<file path="config.mk">
export PLATFORM = ihp-sg13g2
export DESIGN_NAME = img_pattern_gen
export DESIGN_NICKNAME = d
export VERILOG_FILES = /design/src/rtl/img_pattern_gen.sv
export SDC_FILE = /design/constraint.sdc
export NUM_CORES = 1
export LEC_CHECK = 0
export BUFFER_PORTS_ARGS = -buffer_cell sg13g2_buf_2
export CELL_PAD_IN_SITES_DETAIL_PLACEMENT = 2
export CELL_PAD_IN_SITES_GLOBAL_PLACEMENT = 2
export CORE_ASPECT_RATIO = 2
export CORE_MARGIN = 20
export CORE_UTILIZATION = 40
export CTS_CLUSTER_DIAMETER = 80
export DETAILED_ROUTE_END_ITERATION = 10
export HOLD_SLACK_MARGIN = 0.03
export PLACE_DENSITY = 0.82
export SLEW_MARGIN = 20
export SYNTH_ARGS = -nofsm -noshare
export SYNTH_HDL_FRONTEND = slang
export SYNTH_SLANG_ARGS = --single-unit
</file>
<file path="constraint.sdc">
create_clock -name clk -period 1.8 [get_ports clk]
set_input_delay 0.18 -clock clk [delete_from_list [all_inputs] [get_ports clk]]
set_output_delay 0.18 -clock clk [all_outputs]
set_load 0.01 [all_outputs]
</file>
<file path="src/rtl/img_pattern_gen.sv">
// Test-pattern source for the img_d/img_fv/img_lv capture interface: IDLE/VBLANK/FRONT/LINE/HBLANK/END sequencer.
// Outputs are registered one cycle behind the sequencer state; there is no backpressure and the source free-runs while en is high.
module img_pattern_gen #(
   parameter int ImageWidth  = 256,
   parameter int ImageHeight = 256,
   parameter int PixelWidth  = 12,
   parameter int VBlank      = 16,
   parameter int FrontPorch  = 16,
   parameter int HBlank      = 16,
   parameter int GridPitch   = 4
) (
   input  logic                  clk,
   input  logic                  rst_,
   input  logic                  en,
   input  logic [1:0]            mode,
   input  logic [PixelWidth-1:0] const_val,
   output logic [PixelWidth-1:0] img_d,
   output logic                  img_fv,
   output logic                  img_lv,
   output logic                  frame_done,
   output logic [15:0]           frame_cnt
);

   localparam int M1     = (VBlank > FrontPorch) ? VBlank : FrontPorch;
   localparam int M2     = (HBlank > ImageWidth) ? HBlank : ImageWidth;
   localparam int CntMax = (M1 > M2) ? M1 : M2;
   localparam int CntW   = $clog2(CntMax + 1);
   localparam int RowW   = $clog2(ImageHeight + 1);
   localparam int PxW    = $clog2(ImageWidth * ImageHeight + 1);

   typedef enum logic [2:0] {
      S_IDLE,
      S_VBLANK,
      S_FRONT,
      S_LINE,
      S_HBLANK,
      S_END
   } state_t;

   state_t                state_q, state_d;
   logic [CntW-1:0]       cnt_q, cnt_d;
   logic [RowW-1:0]       row_q, row_d;
   logic [PxW-1:0]        px_q, px_d;
   logic [1:0]            mode_q, mode_d;
   logic [PixelWidth-1:0] cval_q, cval_d;

   logic [PixelWidth-1:0] img_d_q, img_d_d;
   logic                  img_fv_q, img_fv_d;
   logic                  img_lv_q, img_lv_d;
   logic                  frame_done_q, frame_done_d;
   logic [15:0]           frame_cnt_q, frame_cnt_d;

   logic                  vb_last;
   logic [PixelWidth-1:0] pix_val;

   // In LINE the phase counter doubles as the column index.
   always_comb begin
      pix_val = '0;
      case (mode_q)
         2'd0: pix_val = PixelWidth'(px_q);
         2'd1: begin
            if (((32'(row_q) % GridPitch) == 0) && ((32'(cnt_q) % GridPitch) == 0)) begin
               pix_val = '1;
            end
         end
         2'd2: pix_val = cval_q;
         default: pix_val = PixelWidth'(32'(row_q) + 32'(cnt_q));
      endcase
   end

   always_comb begin
      state_d      = state_q;
      cnt_d        = cnt_q;
      row_d        = row_q;
      px_d         = px_q;
      mode_d       = mode_q;
      cval_d       = cval_q;
      vb_last      = 1'b0;
      img_d_d      = '0;
      img_fv_d     = 1'b0;
      img_lv_d     = 1'b0;
      frame_done_d = 1'b0;
      frame_cnt_d  = frame_cnt_q;

      case (state_q)
         S_IDLE: begin
            if (en) begin
               state_d = S_VBLANK;
               cnt_d   = '0;
            end
         end
         S_VBLANK: begin
            if (cnt_q == CntW'(VBlank - 1)) begin
               vb_last = 1'b1;
               state_d = S_FRONT;
               cnt_d   = '0;
            end else begin
               cnt_d = cnt_q + 1'b1;
            end
         end
         S_FRONT: begin
            img_fv_d = 1'b1;
            row_d    = '0;
            px_d     = '0;
            if (cnt_q == CntW'(FrontPorch - 1)) begin
               state_d = S_LINE;
               cnt_d   = '0;
            end else begin
               cnt_d = cnt_q + 1'b1;
            end
         end
         S_LINE: begin
            img_fv_d = 1'b1;
            img_lv_d = 1'b1;
            img_d_d  = pix_val;
            px_d     = px_q + 1'b1;
            if (cnt_q == CntW'(ImageWidth - 1)) begin
               state_d = S_HBLANK;
               cnt_d   = '0;
            end else begin
               cnt_d = cnt_q + 1'b1;
            end
         end
         S_HBLANK: begin
            img_fv_d = 1'b1;
            if (cnt_q == CntW'(HBlank - 1)) begin
               cnt_d = '0;
               if (row_q == RowW'(ImageHeight - 1)) begin
                  state_d = S_END;
               end else begin
                  row_d   = row_q + 1'b1;
                  state_d = S_LINE;
               end
            end else begin
               cnt_d = cnt_q + 1'b1;
            end
         end
         S_END: begin
            frame_done_d = 1'b1;
            frame_cnt_d  = frame_cnt_q + 16'd1;
            // END already stands in for the first blanking cycle of the next frame.
            if (en) begin
               if (VBlank == 1) begin
                  vb_last = 1'b1;
                  state_d = S_FRONT;
                  cnt_d   = '0;
               end else begin
                  state_d = S_VBLANK;
                  cnt_d   = CntW'(1);
               end
            end else begin
               state_d = S_IDLE;
            end
         end
         default: state_d = S_IDLE;
      endcase

      if (vb_last) begin
         mode_d = mode;
         cval_d = const_val;
      end
   end

   always_ff @(posedge clk) begin
      if (!rst_) begin
         state_q      <= S_IDLE;
         cnt_q        <= '0;
         row_q        <= '0;
         px_q         <= '0;
         mode_q       <= '0;
         cval_q       <= '0;
         img_d_q      <= '0;
         img_fv_q     <= 1'b0;
         img_lv_q     <= 1'b0;
         frame_done_q <= 1'b0;
         frame_cnt_q  <= '0;
      end else begin
         state_q      <= state_d;
         cnt_q        <= cnt_d;
         row_q        <= row_d;
         px_q         <= px_d;
         mode_q       <= mode_d;
         cval_q       <= cval_d;
         img_d_q      <= img_d_d;
         img_fv_q     <= img_fv_d;
         img_lv_q     <= img_lv_d;
         frame_done_q <= frame_done_d;
         frame_cnt_q  <= frame_cnt_d;
      end
   end

   assign img_d      = img_d_q;
   assign img_fv     = img_fv_q;
   assign img_lv     = img_lv_q;
   assign frame_done = frame_done_q;
   assign frame_cnt  = frame_cnt_q;

endmodule

</file>
**After elaboration in Yosys (flattened, before gate mapping)**

Cells that the tools add are included.

- Flip-flop bits (word level): 83
- Input bits: 17
- Output and inout port bits: 31
- Word-level logic and storage cells: 71

- Add/sub/neg operators: 5
- Equality and inequality tests: 17
- Multiplexer cells: 24
- Reductions and logical operators: 14

Operators by type and width:

| cell | number |
|---|---|
| $logic_not A32 Y1 | 2 |
| $mux W9 | 6 |
| $pmux W12 S3 | 1 |
| $pmux W9 S4 | 1 |
| $pmux W17 S2 | 1 |
| $add A9 B1 Y9 const B | 2 |
| $eq A9 B8 Y1 const B | 2 |
| $mux W3 | 6 |
| $pmux W3 S6 | 1 |
| $pmux W9 S2 | 1 |
| $add A17 B1 Y17 const B | 1 |
| $add A16 B1 Y16 const B | 1 |
| $ne A2 B2 Y1 const B | 7 |
| $mux W12 | 1 |
| $add A9 B9 Y10 | 1 |
| $eq A9 B4 Y1 const B | 1 |
| $eq A3 B2 Y1 const B | 2 |
| $eq A3 B3 Y1 const B | 2 |
| $mux W1 | 6 |
| $reduce_and A3 Y1 | 2 |
| $reduce_or A3 Y1 | 2 |
| $reduce_and A5 Y1 | 1 |
| $reduce_bool A2 Y1 | 2 |
| $reduce_bool A4 Y1 | 1 |
| other kinds (7) | 7 |

**Longest topological paths before layout**

Gate-level depths: netlist (run 1).

- Depth after elaboration: 4
- Gate-level depth with buffers: 10
- Mapped depth without buffers: 7

**Least setup slack after synthesis (run 1)**

Ideal clock, no wire load.

- Path kind: flip-flop to flip-flop
- Start: register cnt_q[5]
- End: register mode_q[1]
- Setup time: 0.117 ns
- Arrival time: 1.168 ns
- Required time: 1.683 ns
- Path slack: 0.516 ns
- Stages on the path, launching flop included: 10
- Path buffers: 3
- Clock period less this slack: 1.284 ns
- Path through: dfrbpq_1 buf_8 nor4_2 nand3_1 a21oi_2 nand4_1 buf_4 buf_16 mux2_1 and2_1

- Cells in the longest elaborated chain, start to end: 3

RTL lines:

| item | RTL line | source |
|---|---|---|
| from (decl) | 41 | `logic [CntW-1:0] cnt_q, cnt_d;` |
| from (signal assigned) | 179 | `cnt_q <= cnt_d;` |
| $eq A9 B4 Y1 | 93 | `if (cnt_q == CntW'(VBlank - 1)) begin` |
| $mux W1 | 93 |  |
| $mux W1 | 85 | `case (state_q)` |
| to (signal assigned) | 182 | `mode_q <= mode_d;` |
| to (decl) | 44 | `logic [1:0] mode_q, mode_d;` |

No other way between the ends.
A chain may end at the register's enable or synchronous reset.

**Worst setup path in the final report (run 1)**

- Start: register row_q[1]
- End: register row_q[4]

- Cells in the longest elaborated chain, start to end: 4
- Elaborated cells on any way between the ends: 7
- Classes of those cells: add/sub (1); eq/ne (2); mux (3); reduce/logical (1)

RTL lines:

| item | RTL line | source |
|---|---|---|
| from (decl) | 42 | `logic [RowW-1:0] row_q, row_d;` |
| from (signal assigned) | 180 | `row_q <= row_d;` |
| $add A9 B1 Y9 | 131 | `row_d = row_q + 1'b1;` |
| $mux W9 | 128 | `if (row_q == RowW'(ImageHeight - 1)) begin` |
| $mux W9 | 126 | `if (cnt_q == CntW'(HBlank - 1)) begin` |
| $pmux W9 S2 | 85 |  |

Several ways; a longest one is shown, not always the timed one. The select of a mux whose other input is x is not followed.

==> flow_summary.json, run 1 <==
{
  "clk_pin_slew_ns": 0.03,
  "numPortBuffers": 47,
  "gp_congestion": 0.507,
  "core_area_sq_um": 20600,
  "cp-end-kind": "register",
  "switching_share_pct": 21.2,
  "place_hpwl_um": 15300,
  "hold_violations": 0,
  "setup_viol": 0,
  "netlist_area_sq_um": 8500,
  "p_int_uw": 3980,
  "cts_buffers": 17,
  "cts_sinks": 78,
  "leakage_uw": 0.688,
  "synth-seq-area-share_pct": 44.9,
  "ys_types": 37,
  "drv_cap": 0,
  "slew_headroom_pct": 82.9,
  "wl_um": 19500,
  "cp_slowest_cell": "nand4_1",
  "worstPathCellList": "buf_1 -> and3_1 -> nand4_1 -> nand3_1 -> a21oi_2 -> buf_1 -> o21ai_1 -> nand3_1 -> o21ai_1",
  "via_per_inst": 5.99,
  "holdBufCountCts": 0,
  "startpoint_type": "register",
  "drive_above_1_share_pct": 11.8,
  "antennaDiodeCount": 0,
  "synth.avg_cell_area_sq_um": 15.8,
  "cts_setup_buffers": 0,
  "worst_clock_skew_ns": 0.00779,
  "row_count": 53,
  "drc": 0,
  "powerDensity_nw_per_um2": 503,
  "wl_per_cell_um": 28.8,
  "switchingPower_uw": 1070,
  "syn2layout_area_growth_pct": 18.0,
  "period_minus_slack_ns": 1.63,
  "grt_pass1_wl_um": 30300,
  "fp.dieArea_sq_um": 35200,
  "hold_path.class": "input port to register",
  "pwr-share-seq_pct": 48.8,
  "crit_path_max_incr_delay_ns": 0.26,
  "ant_nets": 0,
  "die_y_um": 246,
  "use_metal4_pct": 0.307,
  "initial_core_util_pct": 41.3,
  "path_class": "register to register",
  "grt.busiest_layer": "Metal2",
  "postSynthCellCount": 538,
  "cp_data_required_time_ns": 1.97,
  "yosys_warnings": 1,
  "grt_antenna_before_repair": 0,
  "via_count": 4049,
  "io_pins": 48,
  "tapCellCount": 0,
  "run_status": "complete, but fails checks",
  "p_comb_share_pct": 13.1,
  "clockPowerShare_pct": 38.0,
  "overflow": 0,
  "grt_pass1_vias": 4201,
  "gr-usage-metal3_pct": 9.12,
  "setup-tns-final_ns": 0,
  "final_cell_mix": "dfrbpq_1 (78), tiehi (78), nor2_1 (59)",
  "max_freq_mhz": 613,
  "crit_arrival_ns": 1.80,
  "dr.pass1.iters": 4,
  "rsz0062_at_grt": "false",
  "ys_ff_latch": 78,
  "use_metal2_pct": 23.5,
  "period_share_pct": 90.6,
  "htreeDepth": 4,
  "post_cts_resized": 0,
  "dpl_cell_area_sq_um": 9260,
  "cts.path.max_buffers": 2,
  "grt_max_degree": 17,
  "crit_fanout": 8,
  "fp.dieW_um": 143,
  "clk_latency_ns": 0.30,
  "cts_tree": "done",
  "grtUsageTotal_pct": 7.86,
  "finalMaxSlewViolations": 0,
  "cts_root_buf": "buf_8",
  "ir_drop_v": 0.00538,
  "design_area_sq_um": 10000,
  "drv_fanout": 1,
  "violations": "fanout limit",
  "finalNetCount": 693,
  "initialDrtViolationCount": 237,
  "tightest_slew_ns": 0.430
}
==> final timing paths <==
path	end	cells after the start	slack, ns	from
min	px_q[1]	3	0.14	rst_
max reg2reg	row_q[4]	9	0.17	row_q[1]
min reg2reg	px_q[10]	2	0.34	px_q[10]
max	row_q[4]	9	0.17	row_q[1]
==> through the flow <==
step                total power (uW)  hold slack [ns]  std cells  worst slack, ns  utilization, %
floorplan                       2970            0.287        615            0.516               -
global placement                3100            0.323        656            0.191            45.0
detailed placement              3130            0.338        656            0.199            45.0
CTS                             5080            0.128        675            0.149            48.7
global route                    5240            0.122        676          0.00494            48.7
finish                          5040            0.145        676            0.169            48.7
==> power groups by stage <==
| stage | logic, uW | clock network (uW) | registers (uW) |
|---|---|---|---|
| after global placement | 623 | 0 | 2480 |
| final | 663 | 1920 | 2460 |
| after floorplan | 509 | 0 | 2460 |
| after detailed placement | 645 | 0 | 2490 |
| after global routing | 732 | 2040 | 2470 |
| after CTS | 658 | 1960 | 2460 |
==> cell families (layout without fill, tap and decap cells) <==
| family | after synthesis | after routing | synth area share (%) |
|---|---|---|---|
| compound gates | 104 | 104 | 12.3 |
| other cells | 1 | 78 | 0.0854 |
| flops | 78 | 78 | 44.9 |
| xor+xnor | 38 | 38 | 6.49 |
| simple gates | 229 | 229 | 23.5 |
| mux | 25 | 25 | 5.34 |
| buf+inv | 63 | 124 | 7.41 |
==> state kept, by name (all words and copies together) (netlist names) <==
signal,count
img_lv,1
cnt_q,9
frame_cnt,16
mode_q,2
row_q,9
img_d,12
px_q,12
img_fv,1
state_q,3
cval_q,12
frame_done,1
==> worst max-delay path: cells and delay by family, from the launching register on <==
| kind | cells | cell delay, ns |
|---|---|---|
| buffers and inverters | 2 | 0.31 |
| flip-flops | 1 | 0.25 |
| AO/OA/AOI/OAI | 3 | 0.23 |
| AND/OR/NAND/NOR | 4 | 0.70 |
==> metal layers <==
metal	wire length (um)	part of all wire, %	vias to the layer above
Metal2	12400	63	1896
Metal1	-	-	2085
Metal4	633	3.2	2
Metal5	7	0.036	-
Metal3	6480	33	66
==> Yosys cell counts <==
cell type	count	area share [%]
dfrbpq_1	78	45
nor2_1	59	5.0
nand2_1	44	3.8
o21ai_1	39	4.2
a21oi_1	34	3.6
and2_1	32	3.4
nand3_1	28	3.0
mux2_1	25	5.3
buf_1	24	2.0
xnor2_1	19	3.2
xor2_1	19	3.2
a22oi_1	14	1.8
nor3_1	14	1.5
buf_2	13	1.4
inv_1	13	0.83
nand4_1	13	1.7
nor2b_1	12	1.3
a21o_1	9	1.3
buf_8	6	1.7
buf_4	5	0.85
nand2b_1	5	0.53
a221oi_1	4	0.68
and4_1	4	0.68
a21oi_2	3	0.51
and3_1	3	0.45
nand2_2	3	0.38
or2_1	3	0.32
nor2_2	2	0.26
nor3_2	2	0.38
nor4_1	2	0.26
a21o_2	1	0.17
buf_16	1	0.53
inv_2	1	0.085
nand3b_1	1	0.15
nor4_2	1	0.26
or3_1	1	0.15
tiehi	1	0.085
==> layout make-up <==
type	instances	area, sq um
Tie cell	78	566
Fill cell	1366	10500
Clock inverter	2	10.9
Clock buffer	17	749
Timing Repair Buffer	91	762
Inverter	14	78.0
Sequential cell	78	3820
Multi-Input combinational cell	396	4040
Note: power is estimated with default switching activity, not from simulation.
==> run 2, diff against run 1 <==
==> constraint.sdc (replaced) <==
create_clock -name clk -period 1.6 [get_ports clk]
set_input_delay 0.16 -clock clk [delete_from_list [all_inputs] [get_ports clk]]
set_output_delay 0.16 -clock clk [all_outputs]
set_load 0.01 [all_outputs]
==> run 2 against run 1 <==
The run still ends with fanout limit unresolved. First-iteration DRC count increased by 20%. Clock power increased by 12%. Cell count increased by 2.4%. Cell area increased by 1.6%. Maximum frequency increased by 5.7%. Clock skew decreased by 0.0044 ns. Count of clock-buffer cells in the layout unchanged. Die area unchanged.
==> flow_summary.json, run 2 (synthesized netlist as in run 1, its figures left out) <==
{
  "r2r-start": "row_q[1]",
  "critical_path.endpoint": "img_d[8]",
  "drc": 0,
  "via_count": 4113,
  "cts_tree": "done",
  "r2r_end": "img_d[8]",
  "drive_above_1_share_pct": 13.4,
  "largest_reg_flops": 16,
  "crit_path_max_incr_delay_ns": 0.24,
  "place_hpwl_um": 15600,
  "core_area_sq_um": 20600,
  "tapCellCount": 0,
  "cp_data_required_time_ns": 1.77,
  "crit_arrival_ns": 1.72,
  "run_status": "complete, but fails checks",
  "period_minus_slack_ns": 1.54,
  "clk_latency_ns": 0.30,
  "wl_metal2_um": 12600,
  "cts_buffers": 17,
  "fp.dieArea_sq_um": 35200,
  "dr.pass1.iters": 4,
  "rrSetupSlack_ns": 0.06,
  "leakage_uw": 0.682,
  "drv_fanout": 1,
  "setup_viol": 0,
  "powerDensity_nw_per_um2": 558,
  "final_common_cell": "tiehi",
  "io_pins": 48,
  "clk_pin_slew_ns": 0.03,
  "numPortBuffers": 47,
  "finalMaxSlewViolations": 0,
  "wl_per_cell_um": 28.3,
  "period_share_pct": 96.5,
  "worstSetupPathDepth": 9,
  "slew_headroom_pct": 86.6,
  "overflow": 0,
  "cts.path.max_buffers": 2,
  "hold_path.class": "input port to register",
  "tightest_slew_ns": 0.335,
  "preCtsSetupSlack_ns": -0.0186,
  "grt_pass1_wl_um": 30300,
  "initial_core_util_pct": 41.3,
  "finalWorstSetupSlack_ns": 0.0560,
  "grt_pass1_vias": 4229,
  "antennaDiodeCount": 0,
  "htreeDepth": 4,
  "row_count": 53,
  "post-route-util_pct": 49.5,
  "cpLargestDelayFamily": "compound AO/OA/AOI/OAI gates",
  "path_class": "register to register",
  "drv_cap": 0,
  "final_cell_mix": "tiehi (78), dfrbpq_1 (74), nor2_1 (58)",
  "hold_violations": 0,
  "startpoint_type": "register",
  "cts_root_buf": "buf_8",
  "fp.dieW_um": 143,
  "ir_drop_v": 0.00737,
  "die_y_um": 246,
  "setup-tns-final_ns": 0,
  "via_per_inst": 5.94,
  "violations": "fanout limit",
  "worstPathCellList": "a22oi_1 -> o21ai_1 -> buf_1 -> nand2b_1 -> a221oi_1 -> buf_2 -> a21o_2 -> a21o_1 -> nand3_1",
  "initialDrtViolationCount": 284,
  "reg2reg_depth": 9,
  "finalNetCount": 709,
  "gp_congestion": 0.504,
  "power.total_uw": 5680,
  "wl_metal4_um": 576,
  "grt_max_degree": 17,
  "path_buf_inv": 2,
  "startpoint": "row_q[1]",
  "grt_antenna_before_repair": 0,
  "max_freq_mhz": 648,
  "cp-end-kind": "register",
  "crit_fanout": 5,
  "ant_nets": 0,
  "worst_clock_skew_ns": 0.00338,
  "cp_slowest_cell": "a221oi_1",
  "grtUsageTotal_pct": 7.85,
  "syn2layout_area_growth_pct": 19.8,
  "cts_sinks": 78,
  "wl_metal3_um": 6460,
  "wl_um": 19600
}
==> run 2: timing repair <==
| action | in CTS | in global routing |
|---|---|---|
| resized for setup | 0 | 12 |
| cloned | 0 | 0 |
| setup endpoints to repair | 6 | 16 |
| endpoints found under the hold margin | 0 | 0 |
| setup buffers | 1 | 6 |
| hold buffers | 0 | 0 |
| pin swaps | 1 | 5 |
==> run 2: area by class of cell <==
| cell class | instances | area, sq um |
|---|---|---|
| fill | 1354 | 10400 |
| multi-input combinational | 396 | 4050 |
| sequential | 78 | 3830 |
| timing repair buffer | 107 | 905 |
| clock buffer | 17 | 749 |
| tie | 78 | 566 |
| inverter | 14 | 79.8 |
| clock inverter | 2 | 10.9 |
==> run 2: routing by layer <==
layer	global-route usage, %	share of wire, %
Metal2	23.9	64
Metal3	8.81	33
Metal4	0.256	2.9
Metal5	0	0
==> run 2: power by group <==
group / switching [uW] / internal, uW / total (uW)
combinational: 493 / 261 / 754
sequential: 52.7 / 2730 / 2780
clock: 651 / 1500 / 2150
==> run 2: how the worst min path moves through the flow <==
stage | start | to | slack, ns | cells past startpoint
after global placement | px_q[5] | px_q[5] | 0.32 | 2
final | const_val[2] | cval_q[2] | 0.13 | 3
after floorplan | row_q[8] | row_q[8] | 0.29 | 2
after global routing | const_val[4] | cval_q[4] | 0.11 | 3
after detailed placement | px_q[5] | px_q[5] | 0.32 | 2
after CTS | const_val[8] | cval_q[8] | 0.11 | 3
==> run 2: per-stage QoR <==
stage / hold WS, ns / instance area (sq um) / std cells
floorplan: 0.287 / 9060 / 615
global placement: 0.319 / 9360 / 666
detailed placement: 0.323 / 9360 / 666
CTS: 0.113 / 10100 / 686
global route: 0.113 / 10200 / 692
finish: 0.131 / 10200 / 692
==> run 2: tightest hold or removal path, delay by kind of cell <==
kind / cells / cell delay, ns
and+or+nand+nor: 1 / 0.07
muxes: 1 / 0.11
buffers and inverters: 1 / 0.06
==> run 3, diff against run 2 <==
--- a/config.mk
+++ b/config.mk
@@ -8,7 +8,6 @@
 export BUFFER_PORTS_ARGS = -buffer_cell sg13g2_buf_2
 export CELL_PAD_IN_SITES_DETAIL_PLACEMENT = 2
 export CELL_PAD_IN_SITES_GLOBAL_PLACEMENT = 2
-export CORE_ASPECT_RATIO = 2
 export CORE_MARGIN = 20
 export CORE_UTILIZATION = 40
 export CTS_CLUSTER_DIAMETER = 80
==> run 3 against run 2 <==
The run still ends with fanout limit unresolved. Sequential share of layout area up 0.097 points. Count of clock-buffer cells in the layout unchanged. Clock skew up 0.0053 ns. Critical path depth down 1. Setup slack better by 0.042 ns. Flip-flop and latch count unchanged. Combinational power down 2.8%.
==> flow_summary.json, run 3 (synthesized netlist as in run 1, its figures left out) <==
{
  "period_minus_slack_ns": 1.50,
  "rsz0062_at_grt": "false",
  "run_status": "complete, but fails checks",
  "antennaDiodeCount": 0,
  "grt_antenna_before_repair": 0,
  "via_per_inst": 5.79,
  "slew_headroom_pct": 86.0,
  "finalNetCount": 705,
  "drive_above_1_share_pct": 11.9,
  "io_pins": 48,
  "wl_um": 18600,
  "path_class": "register to register",
  "grtUsageTotal_pct": 7.47,
  "hold_path.class": "input port to register",
  "cts_sinks": 78,
  "r2r-start": "cnt_q[1]",
  "initial_core_util_pct": 41.8,
  "switchingPower_uw": 1180,
  "drc": 0,
  "crit_arrival_ns": 1.67,
  "wl_per_cell_um": 27.0,
  "fp.dieW_um": 186,
  "fp.dieArea_sq_um": 34500,
  "drv_cap": 0,
  "cts.path.max_buffers": 2,
  "grt_pass1_wl_um": 29200,
  "cp_slowest_cell": "dfrbpq_1",
  "syn2layout_area_growth_pct": 19.3,
  "cp_data_required_time_ns": 1.77,
  "fill_cells": 1344,
  "place_hpwl_um": 14200,
  "period_share_pct": 93.8,
  "initialDrtViolationCount": 194,
  "via_count": 3985,
  "clk_pin_slew_ns": 0.03,
  "worst_clock_skew_ns": 0.00865,
  "die_y_um": 186,
  "p_int_uw": 4480,
  "leakage_uw": 0.668,
  "largest_reg_flops": 16,
  "startpoint": "cnt_q[1]",
  "crit_path_max_incr_delay_ns": 0.26,
  "cts_root_buf": "buf_8",
  "tightest_slew_ns": 0.350,
  "clk_latency_ns": 0.30,
  "cts_tree": "done",
  "core_area_sq_um": 20300,
  "pwr-share-seq_pct": 49.0,
  "switching_share_pct": 20.8,
  "grt_max_degree": 17,
  "clockPowerShare_pct": 38.0,
  "setup-tns-final_ns": 0,
  "finalMaxSlewViolations": 0,
  "crit_fanout": 6,
  "path_common_cell": "a21oi_1",
  "post_cts_resized": 0,
  "cts_buffers": 17,
  "hold_violations": 0,
  "violations": "fanout limit",
  "worstPathCellList": "a22oi_1 -> o21ai_1 -> a21oi_1 -> a221oi_1 -> buf_1 -> xnor2_1 -> a21oi_1 -> nor2_1",
  "min_from": "rst_",
  "row_count": 37,
  "ant_nets": 0,
  "gp_congestion": 0.499,
  "tapCellCount": 0,
  "grt_pass1_vias": 4303,
  "final_cell_mix": "dfrbpq_1 (78), tiehi (78), nor2_1 (58)",
  "final_cells": 688,
  "cp-end-kind": "register",
  "ir_drop_v": 0.0158,
  "drv_fanout": 1,
  "numPortBuffers": 47,
  "overflow": 0,
  "startpoint_type": "register",
  "setup_viol": 0,
  "htreeDepth": 4,
  "holdBufCountCts": 0,
  "p_comb_share_pct": 13.0,
  "max_freq_mhz": 666,
  "powerDensity_nw_per_um2": 558,
  "cts_setup_buffers": 0,
  "place_inst": 669,
  "dr.pass1.iters": 4
}
-- run 3: cell count changes in the layout (fill, tap and decap cells not counted), sizes merged --
cell	delta
buf	-4
-- run 3: power groups by stage --
stage	registers [uW]	logic, uW	clock network (uW)
after global placement	2800	676	0
after floorplan	2770	572	0
after detailed placement	2800	706	0
after global routing	2780	810	2280
final	2780	733	2150
after CTS	2780	720	2200
-- run 3: per-stage QoR --
stage	hold WS [ns]	worst slack (ns)	util, %	area (sq um)	total power [uW]
after CTS	0.101	0.0941	49.8	10100	5690
after detailed placement	0.334	0.111	46.1	9380	3500
final	0.109	0.0985	49.9	10100	5660
after global placement	0.320	0.154	46.1	9380	3470
after global routing	0.0893	0.00737	49.9	10100	5880
after floorplan	0.287	0.316	-	9060	3340
-- run 3: final timing paths --
path / to / slack, ns / cells past startpoint
max: img_d[6] / 0.1 / 8
min: cnt_q[0] / 0.11 / 2
max reg2reg: img_d[6] / 0.1 / 8
min reg2reg: row_q[8] / 0.34 / 2
-- run 3: per-layer routing --
layer	wire, um	global-route usage (%)	vias to the layer above
Metal1	-	-	2111
Metal2	10700	20.4	1817
Metal3	7440	10.6	57
Metal4	429	0	0
Metal5	0	0	-
-- run 3: area by class of cell --
| type | count | area, sq um | share of cell area, % |
|---|---|---|---|
| Multi-Input combinational cell | 396 | 4050 | 39.9 |
| Clock inverter | 2 | 10.9 | 0.107 |
| Clock buffer | 17 | 749 | 7.39 |
| Timing Repair Buffer | 103 | 867 | 8.55 |
| Tie cell | 78 | 566 | 5.58 |
| Inverter | 14 | 78.0 | 0.769 |
| Sequential cell | 78 | 3820 | 37.7 |
-- run 3: worst max-delay path, delay by kind of cell (launching register included) --
family                 cells  cell delay [ns]
flip-flops                 1             0.26
AND/OR/NAND/NOR            1             0.07
XOR/XNOR                   1             0.14
buffers and inverters      1             0.17
AO/OA/AOI/OAI              5             0.76
